**config.mk**
```make
export PLATFORM = ihp-sg13g2
export DESIGN_NAME = regfile_wb_scheduler
export DESIGN_NICKNAME = d
export VERILOG_FILES = /design/src/rtl/rf_ctrl_pkg.sv /design/src/rtl/rr_arbiter.sv /design/src/rtl/regfile_wb_scheduler.sv
export SDC_FILE = /design/constraint.sdc
export NUM_CORES = 1
export LEC_CHECK = 0
export BUFFER_PORTS_ARGS = -buffer_cell sg13g2_buf_2
export CAP_MARGIN = 20
export CORE_ASPECT_RATIO = 1.75
export CORE_MARGIN = 20
export CORE_UTILIZATION = 45
export DETAILED_ROUTE_END_ITERATION = 16
export GPL_TIMING_DRIVEN = 0
export MAX_ROUTING_LAYER = Metal4
export PLACE_DENSITY = 0.8
export SKIP_LAST_GASP = 1
export SLEW_MARGIN = 20
export SYNTH_ARGS = -nofsm -noshare
export SYNTH_HDL_FRONTEND = slang
export SYNTH_SLANG_ARGS = --single-unit
export TNS_END_PERCENT = 1
```
**constraint.sdc**
```tcl
create_clock -name clk -period 3.74 [get_ports clk]
set_clock_uncertainty 0.1 [all_clocks]
set_input_delay 0.374 -clock clk [delete_from_list [all_inputs] [get_ports clk]]
set_output_delay 0.374 -clock clk [all_outputs]
set_load 0.03 [all_outputs]
```
**src/rtl/rf_ctrl_pkg.sv**
```systemverilog
// rf_ctrl_pkg: shared register-bank widths and writeback requester indices
package rf_ctrl_pkg;
  localparam int REG_ADDR_W = 4;
  localparam int NUM_REGS = 2 ** REG_ADDR_W;
  localparam int DATA_W = 32;
  localparam int NUM_REQ = 3;
  localparam int REQ_ALU = 0;
  localparam int REQ_LOAD = 1;
  localparam int REQ_LINK = 2;
endpackage

```
**src/rtl/rr_arbiter.sv**
```systemverilog
// rr_arbiter: round-robin one-hot grant searching upward from ptr
module rr_arbiter #(
  parameter int N = 3,
  parameter int PW = (N > 1) ? $clog2(N) : 1
) (
  input  logic [N-1:0]  req,
  input  logic [PW-1:0] ptr,
  output logic [N-1:0]  grant,
  output logic [PW-1:0] idx
);
  int c;
  logic found;
  always_comb begin
    grant = '0;
    idx = '0;
    found = 1'b0;
    c = 0;
    for (int k = 0; k < N; k++) begin
      c = (int'(ptr) + k) % N;
      if (!found && req[c]) begin
        found = 1'b1;
        grant[c] = 1'b1;
        idx = PW'(c);
      end
    end
  end
endmodule

```
**src/rtl/regfile_wb_scheduler.sv**
```systemverilog
// regfile_wb_scheduler: arbitrates the bank write port and tracks in-flight writes for hazard stalls
module regfile_wb_scheduler
  import rf_ctrl_pkg::*;
#(
  parameter int NUM_REQ = rf_ctrl_pkg::NUM_REQ,
  parameter int DATA_W = rf_ctrl_pkg::DATA_W,
  parameter int REG_ADDR_W = rf_ctrl_pkg::REG_ADDR_W,
  parameter int NUM_REGS = rf_ctrl_pkg::NUM_REGS
) (
  input  logic                          clk,
  input  logic                          rst,
  input  logic [NUM_REQ-1:0]            req_valid,
  input  logic [NUM_REQ*REG_ADDR_W-1:0] req_dest,
  input  logic [NUM_REQ*DATA_W-1:0]     req_data,
  output logic [NUM_REQ-1:0]            req_ready,
  output logic [REG_ADDR_W-1:0]         destination,
  output logic [DATA_W-1:0]             ldr_mux_in,
  output logic                          reg_write,
  input  logic                          issue_valid,
  input  logic [REG_ADDR_W-1:0]         issue_dest,
  input  logic [REG_ADDR_W-1:0]         src1_sel,
  input  logic [REG_ADDR_W-1:0]         src2_sel,
  output logic                          issue_stall,
  output logic [NUM_REGS-1:0]           pending
);
  localparam int PW = (NUM_REQ > 1) ? $clog2(NUM_REQ) : 1;
  logic [PW-1:0] rr_ptr, win, ptr_nxt;
  logic [NUM_REQ-1:0] grant;
  logic any;
  logic [REG_ADDR_W-1:0] wd;
  logic [DATA_W-1:0] wdat;
  logic [NUM_REGS-1:0] set_m, clr_m;
  rr_arbiter #(.N(NUM_REQ), .PW(PW)) u_arb (
    .req(req_valid),
    .ptr(rr_ptr),
    .grant(grant),
    .idx(win)
  );
  assign any = |grant;
  assign req_ready = rst ? '0 : grant;
  assign ptr_nxt = (win == PW'(NUM_REQ - 1)) ? '0 : win + 1'b1;
  always_comb begin
    wd = '0;
    wdat = '0;
    for (int i = 0; i < NUM_REQ; i++) begin
      if (grant[i]) begin
        wd = req_dest[i*REG_ADDR_W +: REG_ADDR_W];
        wdat = req_data[i*DATA_W +: DATA_W];
      end
    end
  end
  assign issue_stall = issue_valid & (pending[src1_sel] | pending[src2_sel] | pending[issue_dest]);
  assign set_m = (issue_valid && !issue_stall) ? NUM_REGS'(1) << issue_dest : '0;
  assign clr_m = reg_write ? NUM_REGS'(1) << destination : '0;
  always_ff @(posedge clk or posedge rst) begin
    if (rst) begin
      destination <= '0;
      ldr_mux_in <= '0;
      reg_write <= 1'b0;
      rr_ptr <= '0;
      pending <= '0;
    end else begin
      reg_write <= any;
      if (any) begin
        destination <= wd;
        ldr_mux_in <= wdat;
        rr_ptr <= ptr_nxt;
      end
      pending <= (pending & ~clr_m) | set_m;
    end
  end
endmodule
```
==> metrics list, run 1 <==
- The max-slew violation count came to 0.
* Highest achievable clock rate: around 0.52 GHz
- Mapped Avg Cell Area: around 18 um^2
- After detailed routing, the average wire length per cell comes to 32.5 um.
- The cell count after synthesis came out at between 300 and 400.
- Total half-perimeter wirelength after legalization and detailed placement: 14900 um
- Metal4 WL: approximately 1100 um
- Net count of the mapped netlist: approximately 440
- In this run, the number of DRC markers left after iteration 0 of detailed routing was 280.
- The tool flagged a number of max-cap violations equal to 0.
- CTS built an H-tree with a depth of 3.
- During placement, the flow inserted port buffers numbering 180.
- Worst R2R Path Depth: 9
- The mapped netlist covers ~5700 um^2.
- Global-route usage over all layers: 0.142
- Final setup violation count: 0
* CTS Root Cell: buf_8
- The initial utilization of the core area, before any placement, comes to 0.466.
* Slew @ Worst Pin: 0.278 ns
* TritonCTS Buffers: 9
- The worst setup path is captured at an output port.
* Final Util: 0.636
- Standby leakage power: about 340 nW
* Antenna diodes: 0
* Worst VDD drop: 2360 uV
- Entering global routing, the biggest net connects 11 pins.
* Cell types occupying the most area after synthesis: dfrbpq_1, a221oi_1, mux4_1, and2_1, a21oi_1
- Worst setup path start: req_valid[2]
* Final worst path period need: roughly 1.9 ns
* CTS max path bufs: 2
* #FFs+latches synth: 55
* Category of the most critical setup path: in2out
* GRT Residual Overflow: 0
- The number of gates resized after CTS was 0.
- The worst hold path passes through 2 cells.
- Number of endpoints with negative hold slack in the final report: 0
- Data on the critical path is required at its endpoint by between 3 and 4 ns.
- In the final routing, the length of wire on Metal2 measures 9310 um.
* Tap cell count: 0
- Post-synth top area share: 0.476
- Among all flip-flop cells after synthesis, the most frequent one is dfrbpq_1.
- For this run, the number of Yosys warnings is 1.
* Global-route wire length before repair: 25600 um
- Summing over every cut layer, the via total after detailed routing is approximately 3400.
* Setup repair after global routing missed its margin: no
- The share of the Yosys chip area taken by registers is 0.476.
- Setup bufs post-CTS: 0
* Fillers: 595
- In this run the worst path has a maximum fanout of 8.
* Pins over their fanout limit: 0
* TritonCTS clock tree: done
- In the final timing run, aggregate negative setup slack is 0 ns.
* Most frequently used cell type in the post-synthesis netlist: dfrbpq_1
* Final net count: 664
- In the routed design, unresolved DRC markers number 0.
- Placed instance count: about 530
- Post-synth top cells: dfrbpq_1, and2_1, a21oi_1, nor2_1, a221oi_1
- Row generation in the floorplan step produced 38 rows.
- Measured along the y axis, the die boundary spans 188 um.
- The worst setup path is launched from an input pin.
* Final standard cell count with taps included and fillers excluded: approximately 540
* Number of antenna violations at the first check in global routing: 0
* Library cell occupying the most area in the post-synthesis netlist: dfrbpq_1
- Share of layout cells above drive strength 1: 0.382
- Using the TritonRoute via totals, the vias-per-cell ratio works out to 6.34.
* Metal3 routed wirelength: 7070 um
- Total power density per cell area: between 200 and 300 nW/um^2
- In this run the critical register-to-register path is launched from rr_ptr[0].
- Max-Slew Margin vs Limit: 0.889
- Clock-pin slew was measured on the worst setup and hold paths at ~0.03 ns.
- The via count of the first global-routing pass came to 3365.
- Hold is met by between 0.2 and 0.25 ns.
- Number of nets still failing antenna checks after routing: 0
- The flow ran to the end, and the final reports show no timing, DRC or antenna violations.
- The core region is between 10000 and 15000 um^2.
* Drt first pass iters: 5
- GP Congestion: ~0.77
- Total of hold buffers inserted after clock tree synthesis: 0
* Horizontal extent of the die: between 100 and 150 um
* Min-Delay Path Class: reg2reg
* Startpoint of the tightest hold check path: ldr_mux_in[3]
* Latest clock arrival within the worst-skew pair: about 0.18 ns
- Number of distinct standard cells referenced by the synthesized netlist: 21
* Period Utilization, post-route: 0.512
- The final layout contains routed wiring with a total length of roughly 17000 um.
- During I/O placement, the number of pins put on the boundary was 183.
* Arrival @ worst endpoint: between 1 and 1.5 ns
- The tree built by TritonCTS fans out to 55 sinks.
- Layout Area Growth over Synthesis: 36.4%
- Die area: around 23000 um^2
[cell usage in the layout (no fill, tap or decap)]
cell,instances
nand2b_1,7
a22oi_1,1
dfrbpq_1,55
buf_1,38
a21oi_1,38
inv_1,8
nand2_1,4
mux4_1,14
a221oi_1,37
nand3b_1,3
nor2_2,1
nor2_1,38
nor2b_1,5
mux2_1,3
or2_1,3
nand3_1,4
nor3_2,2
o21ai_1,35
buf_2,191
and2_1,39
buf_8,11
[state kept, by name (all words and copies together), names as in the netlist]
name / count
destination: 4
ldr_mux_in: 32
pending: 16
reg_write: 1
rr_ptr: 2
[power by group]
group	total, mW	switching [mW]	internal, mW
combinational	0.627	0.359	0.268
sequential	1.09	0.0991	0.986
clock	0.316	0.138	0.178
total	2.03	0.595	1.43
[cells by family after synthesis]
family / share of synthesized area
compound gates: 0.214
simple gates: 0.161
flops: 0.476
buf+inv: 0.0443
mux: 0.104
[worst paths after layout]
path                             endpoint  slack, ns
setup / recovery             req_ready[1]       1.82
hold / removal              ldr_mux_in[3]       0.20
setup reg to reg           ldr_mux_in[14]       2.11
hold reg to reg             ldr_mux_in[3]       0.20
max in group asynchronous  ldr_mux_in[15]       2.49
min in group asynchronous     pending[13]       0.50
[layout make-up]
cell class | count | area [um^2] | share of cell area
multi-input cells | 234 | 2710 | 0.351
repair buffers | 209 | 1840 | 0.239
flip-flops and latches | 55 | 2690 | 0.349
plain buffers | 22 | 212 | 0.0275
clock buffers | 9 | 212 | 0.0275
inverters | 7 | 38.1 | 0.00494
clock inverters | 1 | 5.44 | 0.000705
[metal layers]
layer / GRT usage / part of all wire / up-vias
Metal5: - / 0 / -
Metal4: 0.00276 / 0.063 / 0
Metal3: 0.141 / 0.40 / 157
Metal2: 0.280 / 0.53 / 1565
Metal1: - / - / 1684
[worst max-delay path, cell delays in order]
cell	delay [ns]
buf_2	0.07
nor2b_1	0.10
o21ai_1	0.10
nor2b_1	0.14
buf_2	0.11
buf_1	0.19
buf_2	0.14
and2_1	0.10
buf_2	0.12
[stage by stage]
step                      setup slack, ns  cell area [um^2]  power (mW)
after floorplan                      1.74              5660        1.44
after global placement               1.27              7290        1.68
after detailed placement             1.85              7490        1.72
after CTS                            1.85              7710        2.03
after global routing                 1.73              7720        2.12
final                                1.82              7720        2.03
(Power assumes the default switching activity.)
==> run 2: changes to the inputs <==
- ABC_AREA: default -> 1
- PLACE_DENSITY: 0.8 -> 0.77
- clock period: 3.74 -> 1.7 ns (I/O delays scaled with it)
==> metrics list, run 2 <==
* Largest registers: ldr_mux_in x32, pending x16, destination x4
- Total half-perimeter wirelength after legalization and detailed placement: roughly 20000 um
- Slack of the worst reg-to-reg path: about 0.010 ns
- The mapped netlist covers between 8000 and 9000 um^2.
- #FFs+latches synth: 55
- By instance count, the cell type seen most on the critical path is nand2_1.
- The number of different library cells used by synthesis comes to 25.
- The number of max-fanout violations in the final report came to 0.
* Ordered cell list for the critical path: buf_2 -> buf_8 -> buf_1 -> nand2_1 -> nand2_1 -> nand3_1 -> nand3_1 -> nand2_1 -> nor2_2 -> buf_8 -> buf_1 -> a21oi_1 -> buf_2
* CTS Root Cell: buf_8
- The floorplan step set the die width to roughly 140 um.
- The worst setup path is captured at an output port.
- Summed over all nets, the switching power comes to approximately 3.1 mW.
- A synthesized cell averages ~13 um^2.
- Share of layout cells above drive strength 1: 0.426
- Standby leakage power: a little over 500 nW
* Count of unresolved DRC violations after routing: 0
- In this run the tightest slew margin relative to its limit is 0.889.
- Number of endpoints with negative hold slack in the final report: 0
* GP Congestion: between 0.7 and 0.8
- Slew @ Worst Pin: between 0.2 and 0.3 ns
* Most frequently used cell type in the post-synthesis netlist: nand2_1
- Global-route wire length before repair: ~36000 um
* Setup repair after global routing missed its margin: yes
- Routed Wire Length: 23900 um
* Vias per Instance: 5.93
* Aggregate negative setup slack: -0.0550 ns
- For this design, the sink count on the clock tree is 55.
- For this run, the number of Yosys warnings is 1.
- Largest fanout on the critical path: 8
- The via count of the first global-routing pass is 4816.
* CTS HTree Levels: 3
* Critical-path top delay cell: buf_1
- The initialized floorplan defines 46 standard-cell rows.
* Clock transition at the registers of the reported paths: roughly 0.030 ns
* Die area: 30600 um^2
- For this configuration, the core starts out at a cell density of 0.459.
* Worst reg2reg endpoint: ldr_mux_in[7]
* Worst R2R Start: rr_ptr[0]
- Across all setup checks in the final design, the least slack found is -0.0384 ns.
- Commonest register cell after synthesis: dfrbpq_1
- No sink is reached through more buffers than the 2 on the longest clock path.
* Antenna diodes: 0
- Of the total power, registers draw 0.369.
- For this run, the detailed router's first-pass iteration total came to 4.
- Of the total power, combinational logic draws 0.541.
- Setup violations remaining at the end of the flow were counted as 2.
* Final worst path period need: roughly 1.7 ns
- Worst path max stage delay: 0.16 ns
- Commonest cells after routing, fill and taps aside: buf_2, nand2_1, nand3_1
- Min-Delay Path Class: in2reg
- Worst R2R Path Depth: 15
* Tap cell count: 0
- STA puts the critical path data arrival time at ~1.5 ns.
- Metal4 WL: around 2100 um
- Max Slew Vio Count: 0
* CP Capture Point: issue_stall
- Number of violations of the max-capacitance limit: 0
- Most common cell after layout, fill and taps aside: buf_2
* Post-synth top cells: nand2_1, nand3_1, inv_1
- Latest clock arrival within the worst-skew pair: roughly 0.18 ns
* Cell types occupying the most area after synthesis: dfrbpq_1, nand2_1, nand3_1, nor2_2, a21oi_2
* Number of port buffers: 179
- The worst setup path is launched from an input pin.
- The checks that failed: setup timing.
- Pin count of the biggest net entering global routing: 9
- GRT Residual Overflow: 0
* Count of pins on the block boundary: approximately 180
- Of the total power, the share spent switching nets is 0.383.
- After detailed routing, the average wire length per cell comes to between 20 and 30 um.
* Routed length on Metal2: 13100 um
- The run finished, with violations left.
* Layout Area Growth over Synthesis: 31.1%
* Number of DRC markers in iteration 0: 261
- The initial antenna violation count was 0.
* Internal power component: 4.94 mW
- Highest achievable clock rate: between 0.5 and 0.6 GHz
- Die Span Y: around 220 um
- Worst setup timing slack at the placement stage: -0.444 ns
- Placeable core region: around 18000 um^2
- Max reg flops: 32
- Final net count: a little under 1000
* Minimum hold slack: roughly 0.078 ns
* Library cell occupying the most area in the post-synthesis netlist: dfrbpq_1
- Worst setup path start: src2_sel[2]
- Net count of the mapped netlist: approximately 720
- Total of hold buffers inserted after clock tree synthesis: 0
- Required time of the critical path: roughly 1.4 ns
- Total power density per cell area: 760 nW/um^2
- Of the synthesized area, sequential elements account for 0.335.
- The share of total power dissipated in the clock network is 0.090.
- TritonCTS built the clock tree.
- Dividing the final minimum period by the clock period gives 1.02.
- Post-Syn Instances: about 600
- The count of nets left with antenna violations once routing finished came out at 0.
- ldr_mux_in holds more flip-flops than any other register.
* Category of the most critical setup path: in2out
- Post-synth top area share: 0.335
- Across every metal layer, demand over resource in global routing totals 0.149.
* Metal3 routed wirelength: 8670 um
* Top sig layer: Metal4
* Vias: between 5000 and 6000
- VDD sags by at most ~11000 uV.
- TritonCTS Buffers: 9
run 2: cell types whose count changed in the layout (fill, tap and decap cells not counted), sizes merged, moves of 7 or more:
cell,change
a21oi,+7
a221oi,-37
and2,-38
buf,+43
inv,+71
mux4,-14
nand2,+141
nand3,+70
nand4,+17
nor2,+27
nor2b,+35
nor3,+16
o21ai,-13
run 2: how the worst min path moves through the flow:
| stage | start | endpoint | slack, ns | cells after the start |
|---|---|---|---|---|
| after global routing | issue_valid | pending[4] | 0.06 | 3 |
| after detailed placement | pending[9] | pending[9] | 0.21 | 2 |
| after global placement | pending[9] | pending[9] | 0.21 | 2 |
| final | issue_valid | pending[4] | 0.08 | 3 |
| after CTS | req_dest[6] | destination[2] | 0.07 | 3 |
| after floorplan | req_dest[4] | destination[0] | 0.20 | 2 |
run 2: power groups by stage:
| stage | logic (mW) | registers [mW] | clock network (mW) |
|---|---|---|---|
| 2_1_floorplan | 2.23 | 3.40 | 0 |
| 3_3_place_gp | 3.73 | 2.95 | 0 |
| 3_5_place_dp | 3.99 | 2.96 | 0 |
| 4_1_cts | 4.13 | 2.95 | 0.743 |
| 5_1_grt | 4.67 | 3.01 | 0.779 |
| 6_report | 4.33 | 2.96 | 0.718 |
run 2: layout make-up:
class | count | area (um^2)
timing repair buffer | 246 | 2310
sequential | 55 | 2700
multi-input combinational | 435 | 4100
clock inverter | 1 | 5.44
buffer | 28 | 729
inverter | 78 | 488
fill | 998 | 6990
clock buffer | 9 | 212
run 2: what timing repair did:
action                     4_1_cts  5_1_grt
pin swaps                        5       12
resized for setup               22       24
setup buffers                   11       21
setup endpoints to repair       38       28
run 2: cells by family (layout without fill, tap and decap cells):
logic type,count (synthesis),count (layout),share of synthesized area
simple gates,367,367,0.411
compound gates,68,68,0.0966
buf+inv,108,362,0.157
flops,55,55,0.335
run 2: critical path, delay by kind of cell:
family	cells	cell delay, ns
buffers and inverters	6	0.70
AND/OR/NAND/NOR	6	0.47
AO/OA/AOI/OAI	1	0.12
run 2: per-stage QoR:
stage                     cell area, um^2  utilization  total power [mW]  std cells
after global placement               9660        0.551              6.68        777
after global routing                10500        0.601              8.46        852
after floorplan                      8040            -              5.63        598
final                               10500        0.601              8.01        852
after detailed placement             9940        0.567              6.95        815
after CTS                           10400        0.592              7.83        836
run 2: metal layers:
layer   vias to the layer above  global-route usage
Metal1                     2460                   -
Metal2                     2297               0.310
Metal5                        -                   -
Metal3                      296               0.133
Metal4                        0              0.0102
==> run 3: changes to the inputs <==
- ABC_AREA: 1 -> default
- CORE_UTILIZATION: 45 -> 43
- PLACE_DENSITY: 0.77 -> 0.8
- RECOVER_POWER: default -> 25
==> metrics list, run 3 (synthesis results as in run 1) <==
- For the worst-skew pair, the clock arrives at the later sink with an insertion delay of around 0.17 ns.
- STA classifies the critical path startpoint as a flop.
* Antenna diodes: 0
- In the final design database the tool counted approximately 670 nets.
- TritonCTS Buffers: 9
- Dividing the detail-routed wire length by the instance count gives 32.9 um.
- Horizontal extent of the die: between 100 and 150 um
- The number of max-fanout violations in the final report was 0.
* Share of layout cells above drive strength 1: 0.362
- After global routing the overflow that remains totals 0.
- Min-Delay Path Class: in2reg
* Aggregate negative setup slack: 0 ns
- The H-tree was split into 3 levels.
* Worst VDD drop: roughly 4200 uV
- GR Layer Usage Metal4: 0
- Max-Slew Margin vs Limit: 0.908
- Across all setup checks in the final design, the least slack found is ~0.078 ns.
- Setup bufs post-CTS: 0
* Worst R2R Start: rr_ptr[1]
- CTS max path bufs: 2
- Die Span Y: about 190 um
- The max-slew violation count came to 0.
- Routed Wire Length: approximately 18000 um
- For the worst flop-to-flop path, the logic depth is 9.
- Total half-perimeter wirelength after legalization and detailed placement: between 15000 and 20000 um
- The first global-routing pass estimated approximately 26000 um of wire.
* Period Utilization, post-route: 0.954
- Count of unresolved DRC violations after routing: 0
- The root buffer cell chosen for the clock tree is buf_8.
- From synthesis to final layout, the design area changed by 36.8%.
- The number of failing hold endpoints at the final stage is 0.
* Worst setup timing slack at the placement stage: -0.0322 ns
* Routing usage on Metal3: 0.158
- In this run the most critical hold path is launched from req_valid[0].
* Required time of the critical path: 1.43 ns
* Biggest register: ldr_mux_in
- Final worst path period need: around 1.6 ns
* Fillers: 680
- In this run the worst path has a maximum fanout of 8.
* Hold-critical path depth: 3
* Via count of the first global-routing pass: between 3000 and 4000
- The worst setup path is captured at an output port.
- The floorplan step defined a die boundary enclosing ~24000 um^2.
* Total power density per cell area: between 500 and 600 nW/um^2
* Slew @ Worst Pin: ~0.23 ns
* Clock transition at the registers of the reported paths: ~0.03 ns
- The worst register-to-register path has a setup slack of approximately 0.22 ns.
- Count of pins on the block boundary: 183
- Row Count: 39
- In this run the static leakage power is about 360 nW.
* Number of nets still failing antenna checks after routing: 0
* Number of violations of the max-capacitance limit: 0
- Derived from the worst setup path, the maximum achievable clock frequency is approximately 0.62 GHz.
* Initial cell density of the core: 0.444
- For hold timing, the worst endpoint is rr_ptr[0].
- In this run the critical register-to-register path is captured at ldr_mux_in[20].
* Result of the run: finished, final reports clean
- Largest registers: ldr_mux_in x32, pending x16, destination x4
- Leaving out fill and tap cells, the most frequent cells in the layout are buf_2, dfrbpq_1, buf_1.
* TritonCTS clock tree: done
- By startpoint and endpoint, the worst setup path is classified as reg2out.
- Pin count of the biggest net entering global routing: 11
- The initial antenna violation count is 0.
- Placeable core region: 12700 um^2
- Setup repair after global routing missed its margin: yes
- Most common cell after layout, fill and taps aside: buf_2
* Number of DRC markers in iteration 0: 232
- For this run, the detailed router's first-pass iteration total came to 5.
- Global-route usage over all layers: 0.140
- For this run, global-route usage on Metal2 was measured as 0.256.
* Final setup violation count: 0
* Max reg flops: 32
* Arrival @ worst endpoint: 1.35 ns
- Tap cell count: 0
- Layer carrying the most global-route usage: Metal2
* Number of port buffers: 180
- The congestion estimate from routability-driven global placement came to about 0.83.
- The tree built by TritonCTS fans out to between 50 and 60 sinks.
- Vias per Instance: around 6.3
- The detailed router placed 3414 vias in this run.
run 3: stage by stage:
stage	std cells	hold WS (ns)	total power, mW	util	cell area, um^2
after floorplan	318	0.181	3.18	-	5660
after global placement	498	0.192	3.71	0.572	7290
after detailed placement	527	0.193	3.78	0.589	7500
after CTS	537	0.0875	4.48	0.607	7740
after global routing	538	0.0979	4.65	0.607	7740
final	538	0.0994	4.46	0.607	7740
run 3: power breakdown:
| part | internal, mW | switching, mW |
|---|---|---|
| clock | 0.391 | 0.296 |
| sequential | 2.17 | 0.232 |
| combinational | 0.585 | 0.788 |
run 3: how the worst max path moves through the flow:
stage                      start      endpoint  slack [ns]  depth (start not counted)
finish                 rr_ptr[0]  req_ready[1]        0.08                          9
global route           rr_ptr[0]  req_ready[2]       -0.03                          9
CTS                    rr_ptr[0]  req_ready[1]       -0.03                          9
detailed placement  req_valid[2]  req_ready[1]       -0.03                         10
global placement             rst  req_ready[2]       -0.27                          4
floorplan                    rst  req_ready[0]        0.11                          2
run 3: routing by layer:
metal / up-vias / part of all wire / wire length, um
Metal1: 1689 / - / -
Metal2: 1607 / 0.51 / 9100
Metal3: 118 / 0.45 / 8010
Metal4: 0 / 0.035 / 618
Metal5: - / 0 / 0
run 3: final cells by class:
type                       instances  area (um^2)  area share
multi-input combinational        234         2720       0.351
clock buffer                       9          212      0.0274
buffer                            22          212      0.0274
inverter                           7         38.1     0.00492
clock inverter                     1         5.44    0.000704
timing repair buffer             210         1850       0.240
sequential                        55         2700       0.348
run 3: worst max-delay path, cell delays in order (launching register included):
cell and delay (ns):
dfrbpq_2 0.20, nor2b_1 0.07, o21ai_1 0.09, nor2b_2 0.14, buf_2 0.10, buf_4 0.12, buf_2 0.11, buf_4 0.13
and2_1 0.10, buf_2 0.12
run 3: repair_timing:
item	in CTS	in global routing
hold buffers	0	0
resized for setup	8	6
setup endpoints to repair	3	3
